[src/rtl/down_counter_timer.sv]
// Loadable modulo-MODULUS down counter / countdown timer with a registered
// one-cycle terminal-count pulse and optional automatic reload.
module down_counter_timer #(
  parameter int WIDTH   = 3,
  parameter int MODULUS = 7
) (
  input  logic             clk,
  input  logic             reset,
  input  logic             en,
  input  logic             load,
  input  logic [WIDTH-1:0] load_val,
  input  logic             auto_reload,
  output logic [WIDTH-1:0] count,
  output logic             busy,
  output logic             tc
);

  typedef enum logic {
    IDLE = 1'b0,
    RUN  = 1'b1
  } state_e;

  // One extra bit so MODULUS == 2**WIDTH still compares correctly.
  localparam logic [WIDTH:0]   MOD_EXT = (WIDTH + 1)'(MODULUS);
  localparam logic [WIDTH-1:0] MAX_VAL = WIDTH'(MODULUS - 1);

  state_e           state_q;
  logic [WIDTH-1:0] count_q;
  logic [WIDTH-1:0] reload_q;
  logic             auto_q;
  logic             tc_q;
  logic [WIDTH-1:0] load_v;

  assign load_v = ({1'b0, load_val} < MOD_EXT) ? load_val : MAX_VAL;

  // NOTE: sequential state uses non-blocking (<=) so every register samples
  // the pre-edge values; reset is synchronous, so it lives inside the clocked branch.
  always_ff @(posedge clk) begin
    if (reset) begin
      state_q  <= IDLE;
      count_q  <= '0;
      reload_q <= '0;
      auto_q   <= 1'b0;
      tc_q     <= 1'b0;
    end else if (load) begin
      state_q  <= RUN;
      count_q  <= load_v;
      reload_q <= load_v;
      auto_q   <= auto_reload;
      tc_q     <= 1'b0;
    end else begin
      tc_q <= 1'b0;
      case (state_q)
        RUN: begin
          if (en) begin
            if (count_q != '0) begin
              count_q <= count_q - WIDTH'(1);
            end else begin
              // Terminal count: never wrap by decrement, only reload or stop.
              tc_q <= 1'b1;
              if (auto_q) count_q <= reload_q;
              else        state_q <= IDLE;
            end
          end
        end
        default: ;
      endcase
    end
  end

  assign count = count_q;
  assign busy  = (state_q == RUN);
  assign tc    = tc_q;

endmodule

[config.mk]
export PLATFORM = ihp-sg13g2
export DESIGN_NAME = down_counter_timer
export DESIGN_NICKNAME = d
export VERILOG_FILES = /design/src/rtl/down_counter_timer.sv
export SDC_FILE = /design/constraint.sdc
export NUM_CORES = 1
export LEC_CHECK = 0
export BUFFER_PORTS_ARGS = -buffer_cell sg13g2_buf_2
export CORE_AREA = 22 22 85 88
export CTS_CLUSTER_DIAMETER = 100
export CTS_CLUSTER_SIZE = 5
export DETAILED_ROUTE_END_ITERATION = 10
export DIE_AREA = 0 0 107 110
export PLACE_DENSITY = 0.43
export SKIP_CTS_REPAIR_TIMING = 1
export SYNTH_ARGS = -nofsm -noshare
export SYNTH_HDL_FRONTEND = slang
export SYNTH_SLANG_ARGS = --single-unit
[constraint.sdc]
create_clock -name clk -period 0.9 [get_ports clk]
set_input_delay 0.135 -clock clk [delete_from_list [all_inputs] [get_ports clk]]
set_output_delay 0.135 -clock clk [all_outputs]
set_load 0.02 [all_outputs]
==> summary.txt, run 1 <==
Detailed routing
  – Antenna viol nets, final: 0
  – Drt pass-1 iters: 2
  – Routed wire length: 1640 um
  – Vias/cell: slightly below 5
  – Via count: between 300 and 400
  – Drt first-iter violations: 23
  – WL/cell: about 21 um
  – Drc violations: 0

Finish
  – Layout Cells excl Fill: 79
  – Fraction of layout cells with a size suffix above 1: 0.253
  – Final Net Count: 88
  – Ant. Diodes: 0
  – Area growth from synthesis to layout: 29.1%
  – Final core area utilization: 0.263
  – Number of fill cells in the layout: ~310
  – Multi-input logic area: between 300 and 400 um^2
  – Register area: 445 um^2

Clocking
  – Clk root buf: buf_2
  – TritonCTS clock tree: built
  – Longest Clk Path Bufs: 2
  – Worst-Skew Late Latency: roughly 0.15 ns
  – Worst-path clk slew: around 0.060 ns
  – H-tree levels: 1
  – Total CTS buffers: 3
  – Num Clock Sinks: 9

Global route
  – First-pass GRT wire length: around 2600 um
  – Global-route usage over all layers: 0.0217
  – Initial antenna violation count: 0
  – Largest net degree at the start of global routing: 9
  – GRT Residual Overflow: 0
  – Vias in the first global route: between 400 and 500

Logic synthesis
  – Post-synth top cells: 9 x a21oi_1, 9 x dfrbpq_1, 5 x nand2_1
  – Cells after Synth: 51
  – Yosys top cell area share: 0.536
  – Yosys cell types: 19
  – Synth top area cells: dfrbpq_1 54%, a21oi_1 9.9%, nand2_1 4.4%
  – Top FF cell, synth: dfrbpq_1
  – Synthesis-stage register bit count: 9
  – Sequential share of the synthesized area: 0.536
  – Mapped cell area: between 800 and 900 um^2
  – Dominant cell type by area after synthesis: dfrbpq_1
  – Ys Warns: 1
  – Syn Area/Cell: 16.1 um^2

STA
  – Clock Skew: around 0.0045 ns
  – Fin. Hold Viols: 0
  – RSZ-0062 raised after global routing: no
  – Setup violations, final: 0
  – Slew HR: 0.952
  – Tmin final: 0.836 ns
  – Slew @ Worst Pin: between 0.1 and 0.15 ns
  – Worst setup margin: 0.0644 ns
  – Period utilization: 0.928
  – Setup TNS Final: 0 ns
  – Max Freq: 1200 MHz
  – Max-fanout violation count: 0
  – Slew Viols, Final: 0

Power and ir drop
  – Leakage power: 0.185 uW
  – Internal power: around 670 uW
  – Reg power frac: 0.707
  – Net switching power: 141 uW
  – Comb pwr share: 0.103
  – PwrDens: around 760 nW/um^2
  – Clk pwr share: 0.190
  – Sw Ratio: 0.173
  – Worst VDD drop: 3.76 mV

Floorplan
  – Die height: approximately 110 um
  – Initial Utilization: 0.203
  – Die Wd: between 100 and 150 um
  – I/O pins: 13
  – Die ar.: 11800 um^2
  – Placeable core area: about 4000 um^2
  – Well tap count: 0
  – Row Count: 17

Setup path
  – WP data arrival: around 0.87 ns
  – Worst setup SP type: flip-flop
  – Crit path required time: approximately 0.93 ns
  – Crit path max-delay cell type: dfrbpq_2
  – Crit end category: flip-flop
  – Worst path max stage delay: ~0.2 ns
  – Worst Path Buf+Inv: 0
  – Crit Path Class: reg2reg
  – Worst-path fanout max: 4
  – Crit-path cells: nand3b_1 -> or2_1 -> or4_1 -> a21oi_2
  – Delay-heaviest family, CP: simple AND/OR/NAND/NOR gates

Placed design
  – PortBufs: 12
  – Pre-CTS WS: between 0.05 and 0.06 ns
  – Final Wtd Congestion: ~0.47
  – Placed Cells: 73
  – Hpwl dp: between 1000 and 1500 um

Job
  – Max-cap violations: 0

Status
  – Status: finished clean

Worst hold path
  – Hold Crit Class: in2reg
-- cells by family (layout without fill, tap and decap cells) --
kind of cell           Yosys count  after routing  synth area share
AND/OR/NAND/NOR                 25             25             0.283
AO/OA/AOI/OAI                   12             12             0.141
flip-flops                       9              9             0.536
buffers and inverters            4             24            0.0309
other                            1              9           0.00883
-- metrics by stage --
stage | hold slack, ns | total power [uW] | cell area (um^2)
floorplan | 0.241 | 627 | 884
global placement | 0.300 | 665 | 1010
detailed placement | 0.297 | 664 | 1010
CTS | 0.126 | 821 | 1040
global route | 0.126 | 850 | 1060
finish | 0.135 | 812 | 1060
-- power by group through the flow --
stage               registers, uW  logic (uW)  clock network [uW]
floorplan                     586        41.1                   0
global placement              583        81.8                   0
detailed placement            583        81.2                   0
CTS                           574        81.6                 166
global route                  574        93.8                 181
finish                        574        83.3                 155
-- worst paths after layout --
kind,from,end,slack (ns),cells after the start
max,count[0],count[2],0.06,4
min,reset,reload_q[1],0.14,2
max reg2reg,count[0],count[2],0.06,4
min reg2reg,reload_q[1],reload_q[1],0.31,2
-- placed cells by master, fill, tap and decap left out, drive strengths merged --
cell     n
nand3b   2
a221oi   1
nand3    1
inv      3
nor3     1
nor4     1
nand2b   4
dfrbpq   9
or2      4
tiehi    9
or4      2
o21ai    1
nand2    5
nor2     4
a22oi    1
a21oi    9
nor2b    1
buf     21
-- metal layers --
layer,part of all wire,track usage,wire [um]
Metal2,0.54,0.0486,885
Metal3,0.46,0.0389,749
Metal4,0,0,0
Metal5,0,0,0
-- flip-flops by register name, indices dropped and copies added, names as in the netlist --
signal    cells
reload_q      3
busy          1
tc            1
auto_q        1
count         3
-- layout make-up --
| type | count | share of cell area |
|---|---|---|
| clock buffers | 3 | 0.0256 |
| clock inverters | 1 | 0.00513 |
| inverters | 2 | 0.0103 |
| multi-input cells | 37 | 0.333 |
| flip-flops and latches | 9 | 0.419 |
| tie cells | 9 | 0.0615 |
| repair buffers | 18 | 0.145 |
No activity file was read; power rests on OpenSTA's default activity.
==> run 2: changes to the inputs <==
--- a/config.mk
+++ b/config.mk
@@ -6,12 +6,11 @@
 export NUM_CORES = 1
 export LEC_CHECK = 0
 export BUFFER_PORTS_ARGS = -buffer_cell sg13g2_buf_2
-export CORE_AREA = 22 22 85 88
+export CORE_AREA = 18 18 81 84
 export CTS_CLUSTER_DIAMETER = 100
 export CTS_CLUSTER_SIZE = 5
 export DETAILED_ROUTE_END_ITERATION = 10
-export DIE_AREA = 0 0 107 110
-export PLACE_DENSITY = 0.43
+export DIE_AREA = 0 0 99 102
 export SKIP_CTS_REPAIR_TIMING = 1
 export SYNTH_ARGS = -nofsm -noshare
 export SYNTH_HDL_FRONTEND = slang
==> run 2 against run 1 <==
Net effect:
- hold slack better by 0.0015 ns
- critical path type unchanged
- register-to-register slack worse by 0.03 ns
- clock skew up 0.00062 ns
==> summary.txt, run 2 (same netlist as run 1, synthesis figures left out) <==
Global route
  – GRT Residual Overflow: 0 (unchanged)
  – Vias in the first global route: 455 (was 437)
  – Global-route usage over all layers: 0.0252 (was 0.0217)
  – Initial antenna violation count: 0 (unchanged)
  – First-pass GRT wire length: 2690 um (was 2590 um)
  – Largest net degree at the start of global routing: 8 (was 9)

Job
  – Max-cap violations: 0 (unchanged)

Finish
  – Final Net Count: 91 (was 88)
  – Fraction of layout cells with a size suffix above 1: 0.232 (was 0.253)
  – Area growth from synthesis to layout: 31.6% (was 29.1%)
  – Most common cell after layout, fill and taps aside: buf_2 (unchanged)
  – Multi-input logic area: 354 um^2 (unchanged)
  – Ant. Diodes: 0 (unchanged)
  – Final Instance Area: 1080 um^2 (was 1060 um^2)
  – Number of fill cells in the layout: 289 (was 309)
  – Register area: 445 um^2 (unchanged)
  – Most frequent cells in the layout: 15 x buf_2, 9 x tiehi, 9 x buf_1 (was 16 x buf_2, 9 x tiehi, 8 x a21oi_1)
  – Final core area utilization: 0.270 (was 0.263)

Clocking
  – Worst-path clk slew: 0.06 ns (about the same)
  – TritonCTS clock tree: built (unchanged)
  – H-tree levels: 1 (unchanged)
  – Worst-Skew Late Latency: 0.16 ns (was 0.15 ns)
  – Longest Clk Path Bufs: 2 (unchanged)
  – Total CTS buffers: 3 (unchanged)
  – Num Clock Sinks: 9 (unchanged)
  – Clk root buf: buf_2 (unchanged)

Placed design
  – PortBufs: 12 (unchanged)
  – Final Wtd Congestion: 0.476 (was 0.472)
  – Placed cell area: 1010 um^2 (about the same)
  – Hpwl dp: 1300 um (was 1310 um)

Power and ir drop
  – Sw Ratio: 0.178 (was 0.173)
  – Clk pwr share: 0.193 (was 0.190)
  – Net switching power: 146 uW (was 141 uW)
  – Leakage power: 0.184 uW (was 0.185 uW)
  – PwrDens: 757 nW/um^2 (was 765 nW/um^2)
  – Worst VDD drop: 3.59 mV (was 3.76 mV)
  – Internal power: 673 uW (was 671 uW)
  – Comb pwr share: 0.107 (was 0.103)
  – Reg power frac: 0.700 (was 0.707)

Setup path
  – Critical Path End: count[1] (was count[2])
  – Worst-path fanout max: 4 (unchanged)
  – Worst setup SP type: flip-flop (unchanged)
  – FF-to-FF setup slack: 0.04 ns (was 0.06 ns)
  – R2R Path End: count[1] (was count[2])
  – Worst setup startpoint: count[0] (unchanged)
  – Reg-to-reg startpoint: count[0] (unchanged)
  – R2r worst-path depth: 4 (unchanged)
  – Crit end category: flip-flop (unchanged)
  – WP data arrival: 0.88 ns (was 0.87 ns)
  – Crit path required time: 0.92 ns (was 0.93 ns)
  – Crit Path Class: reg2reg (unchanged)

Detailed routing
  – Via count: 438 (was 381)
  – Routed wire length: 1690 um (was 1640 um)
  – Drt first-iter violations: 59 (was 23)
  – Antenna viol nets, final: 0 (unchanged)
  – Drc violations: 0 (unchanged)
  – Metal3 wire len: 813 um (was 749 um)
  – WL/cell: 20.6 um (was 20.7 um)
  – Drt pass-1 iters: 4 (was 2)
  – Metal4 wire len: 44 um (was 0 um)
  – Vias/cell: 5.34 (was 4.82)
  – Wire length on Metal2: 824 um (was 885 um)

STA
  – Setup violations, final: 0 (unchanged)
  – Slew HR: 0.951 (was 0.952)
  – Setup TNS Final: 0 ns (unchanged)
  – Max Freq: 1160 MHz (was 1200 MHz)
  – Period utilization: 0.959 (was 0.928)
  – Fin. Hold Viols: 0 (unchanged)
  – Slew @ Worst Pin: 0.124 ns (was 0.121 ns)
  – Max-fanout violation count: 0 (unchanged)
  – RSZ-0062 raised after global routing: yes (was no)
  – Clock Skew: 0.00510 ns (was 0.00449 ns)
  – Tmin final: 0.863 ns (was 0.836 ns)
  – Slew Viols, Final: 0 (unchanged)

Floorplan
  – Die ar.: 10100 um^2 (was 11800 um^2)
  – I/O pins: 13 (unchanged)
  – Initial Utilization: 0.205 (was 0.203)
  – Die Wd: 99 um (was 107 um)
  – Well tap count: 0 (unchanged)
  – Die height: 102 um (was 110 um)
  – Placeable core area: 4010 um^2 (was 4040 um^2)
  – Row Count: 17 (unchanged)

Status
  – Status: finished clean (unchanged)

Worst hold path
  – Hold Crit Class: in2reg (unchanged)
## run 2: worst min-delay path by stage
| stage | cells after the start | from | slack [ns] | endpoint |
|---|---|---|---|---|
| 3_3_place_gp | 2 | reload_q[0] | 0.29 | reload_q[0] |
| 6_report | 3 | auto_reload | 0.14 | auto_q |
| 2_1_floorplan | 2 | auto_reload | 0.24 | auto_q |
| 3_5_place_dp | 2 | reload_q[0] | 0.30 | reload_q[0] |
| 5_1_grt | 3 | auto_reload | 0.13 | auto_q |
| 4_1_cts | 3 | auto_reload | 0.13 | auto_q |
## run 2: critical path: stages (launching register included)
cell and delay (ns):
dfrbpq_2 0.20, nand3b_1 0.12, or2_1 0.14, or2_2 0.14
a221oi_1 0.12
## run 2: cell type report
type                    count  area share
inverters                   2      0.0101
clock buffers               3      0.0252
multi-input cells          37       0.327
clock inverters             1     0.00503
repair buffers             21       0.161
tie cells                   9      0.0604
flip-flops and latches      9       0.411
## run 2: metrics by stage
| step | instances | hold WS (ns) | setup slack (ns) | power [uW] |
|---|---|---|---|---|
| final | 82 | 0.137 | 0.0368 | 819 |
| after global routing | 82 | 0.134 | -0.0406 | 857 |
| after CTS | 77 | 0.129 | 0.00534 | 819 |
| after detailed placement | 73 | 0.296 | 0.0295 | 663 |
| after global placement | 73 | 0.293 | 0.0596 | 661 |
| after floorplan | 59 | 0.241 | 0.0117 | 627 |
## run 2: power groups by stage
stage          Clock (uW)  Sequential, uW  Combinational (uW)
6_report              158             573                87.3
5_1_grt               184             574                99.4
4_1_cts               164             574                80.5
3_5_place_dp            0             583                80.2
3_3_place_gp            0             582                78.6
2_1_floorplan           0             586                41.1
## run 2: metal layers
| metal | global-route usage | vias up | share of wire |
|---|---|---|---|
| Metal5 | 0 | - | 0.0018 |
| Metal4 | 0 | 2 | 0.026 |
| Metal3 | 0.0435 | 14 | 0.48 |
| Metal2 | 0.0588 | 187 | 0.49 |
| Metal1 | - | 235 | - |
==> run 3: changes to the inputs <==
==> constraint.sdc (replaced) <==
create_clock -name clk -period 1 [get_ports clk]
set_input_delay 0.15 -clock clk [delete_from_list [all_inputs] [get_ports clk]]
set_output_delay 0.15 -clock clk [all_outputs]
set_load 0.01 [all_outputs]
==> run 3 against run 2 <==
Net effect:
- hold slack gained 0.0019 ns
- critical path type unchanged
- critical path depth is the same
- sequential power fell by 10%
- sequential share of layout area rose by 1.4 points
- combinational power decreased by 21%
==> summary.txt, run 3 (same netlist as run 1, synthesis figures left out) <==
Finish
  – Number of fill cells in the layout: 291 (was 289)
  – Most frequent cells in the layout: 15 x buf_2, 9 x a21oi_1, 9 x dfrbpq_1, 9 x tiehi, 5 x nand2_1 (was 15 x buf_2, 9 x tiehi, 9 x buf_1)
  – Most common cell after layout, fill and taps aside: buf_2 (unchanged)
  – Fraction of layout cells with a size suffix above 1: 0.208 (was 0.232)
  – Final core area utilization: 0.258 (was 0.270)
  – Ant. Diodes: 0 (unchanged)
  – Final Instance Area: 1040 um^2 (was 1080 um^2)
  – Area growth from synthesis to layout: 26.0% (was 31.6%)
  – Final Net Count: 86 (was 91)
  – Layout Cells excl Fill: 77 (was 82)

Global route
  – Global-route usage over all layers: 0.0261 (was 0.0252)
  – Metal2 GRT Util: 0.0649 (was 0.0588)
  – First-pass GRT wire length: 2790 um (was 2690 um)
  – Vias in the first global route: 448 (was 455)
  – GRT Residual Overflow: 0 (unchanged)
  – Largest net degree at the start of global routing: 9 (was 8)
  – Initial antenna violation count: 0 (unchanged)
  – Most used routing layer: Metal2 (unchanged)
  – Metal3 usage in global routing: 0.0416 (was 0.0435)
  – Metal4 Use GR: 0 (unchanged)

Clocking
  – Worst-path clk slew: 0.06 ns (about the same)
  – Worst-Skew Late Latency: 0.16 ns (about the same)
  – H-tree levels: 1 (unchanged)
  – TritonCTS clock tree: built (unchanged)
  – Num Clock Sinks: 9 (unchanged)
  – Total CTS buffers: 3 (unchanged)
  – Clk root buf: buf_2 (unchanged)
  – Longest Clk Path Bufs: 2 (unchanged)

Detailed routing
  – WL/cell: 21.6 um (was 20.6 um)
  – Routed wire length: 1660 um (was 1690 um)
  – Vias/cell: 5.21 (was 5.34)
  – Antenna viol nets, final: 0 (unchanged)
  – Drt first-iter violations: 31 (was 59)
  – Drt pass-1 iters: 3 (was 4)
  – Drc violations: 0 (unchanged)
  – Via count: 401 (was 438)

Floorplan
  – Initial Utilization: 0.205 (unchanged)
  – Row Count: 17 (unchanged)
  – Well tap count: 0 (unchanged)
  – Die height: 102 um (unchanged)
  – I/O pins: 13 (unchanged)
  – Die ar.: 10100 um^2 (unchanged)
  – Die Wd: 99 um (unchanged)
  – Placeable core area: 4010 um^2 (unchanged)

Placed design
  – Final Wtd Congestion: 0.476 (about the same)
  – Hpwl dp: 1370 um (was 1300 um)
  – PortBufs: 12 (unchanged)
  – Placed cell area: 1000 um^2 (was 1010 um^2)
  – Placed Cells: 73 (unchanged)

Status
  – Status: finished clean (unchanged)

STA
  – Tmin final: 0.891 ns (was 0.863 ns)
  – Setup TNS Final: 0 ns (unchanged)
  – Slew Viols, Final: 0 (unchanged)
  – Setup violations, final: 0 (unchanged)
  – Max-fanout violation count: 0 (unchanged)
  – Slew HR: 0.950 (was 0.951)
  – Slew @ Worst Pin: 0.124 ns (about the same)
  – Period utilization: 0.891 (was 0.959)
  – RSZ-0062 raised after global routing: no (was yes)
  – Max Freq: 1120 MHz (was 1160 MHz)
  – Clock Skew: 0.00372 ns (was 0.00510 ns)
  – Fin. Hold Viols: 0 (unchanged)

Job
  – Max-cap violations: 0 (unchanged)

Setup path
  – Crit end category: flip-flop (unchanged)
  – Crit path max-delay cell type: dfrbpq_1 (was dfrbpq_2)
  – Crit path required time: 1.02 ns (was 0.92 ns)
  – Worst setup SP type: flip-flop (unchanged)
  – FF-to-FF setup slack: 0.11 ns (was 0.04 ns)
  – WP data arrival: 0.91 ns (was 0.88 ns)
  – Crit Path Class: reg2reg (unchanged)
  – Crit-path cells: nand3b_1 -> or2_1 -> or2_2 -> a221oi_1 (unchanged)
  – Worst-path fanout max: 4 (unchanged)
  – Worst path max stage delay: 0.21 ns (was 0.20 ns)
  – R2r worst-path depth: 4 (unchanged)

Worst hold path
  – Worst hold path depth: 2 (was 3)
  – Hold Crit Class: in2reg (unchanged)

Power and ir drop
  – Worst VDD drop: 1.56 mV (was 3.59 mV)
  – PwrDens: 703 nW/um^2 (was 757 nW/um^2)
  – Leakage power: 0.186 uW (was 0.184 uW)
-- run 3: cell count changes in the layout (fill, tap and decap cells not counted), sizes merged --
cell	previous run	this run
buf	24	19
-- run 3: final cells by class --
type / count / area, um^2 / share of cell area
flip-flops and latches: 9 / 441 / 0.426
multi-input cells: 37 / 348 / 0.336
repair buffers: 16 / 138 / 0.133
tie cells: 9 / 65.3 / 0.0630
clock buffers: 3 / 27.2 / 0.0263
inverters: 2 / 10.9 / 0.0105
clock inverters: 1 / 5.44 / 0.00525
-- run 3: final timing paths --
check | from | end
worst min-delay path | reset | busy
worst max-delay path | count[0] | count[1]
worst min register to register | reload_q[0] | reload_q[0]
worst max register to register | count[0] | count[1]
-- run 3: routing by layer --
layer   part of all wire  vias up  wire length (um)
Metal1                 -      224                 -
Metal2              0.51      175               854
Metal3              0.48        2               799
Metal4            0.0048        0                 8
Metal5                 0        -                 0
-- run 3: critical path: cells and delay by family (launching register included) --
kind / cells / cell delay [ns]
compound gates: 1 / 0.13
flops: 1 / 0.21
simple gates: 3 / 0.42
-- run 3: where the power goes --
group / switching (uW) / internal [uW]
Combinational: 36.7 / 32.4
Sequential: 9.83 / 505
Clock: 81.7 / 62.7
Total: 128 / 600
-- run 3: through the flow --
step	hold WS (ns)	power (uW)	setup WS (ns)
after floorplan	0.256	559	0.118
after global placement	0.298	590	0.150
after detailed placement	0.298	592	0.135
after CTS	0.138	735	0.110
after global routing	0.128	765	0.0155
final	0.139	728	0.109
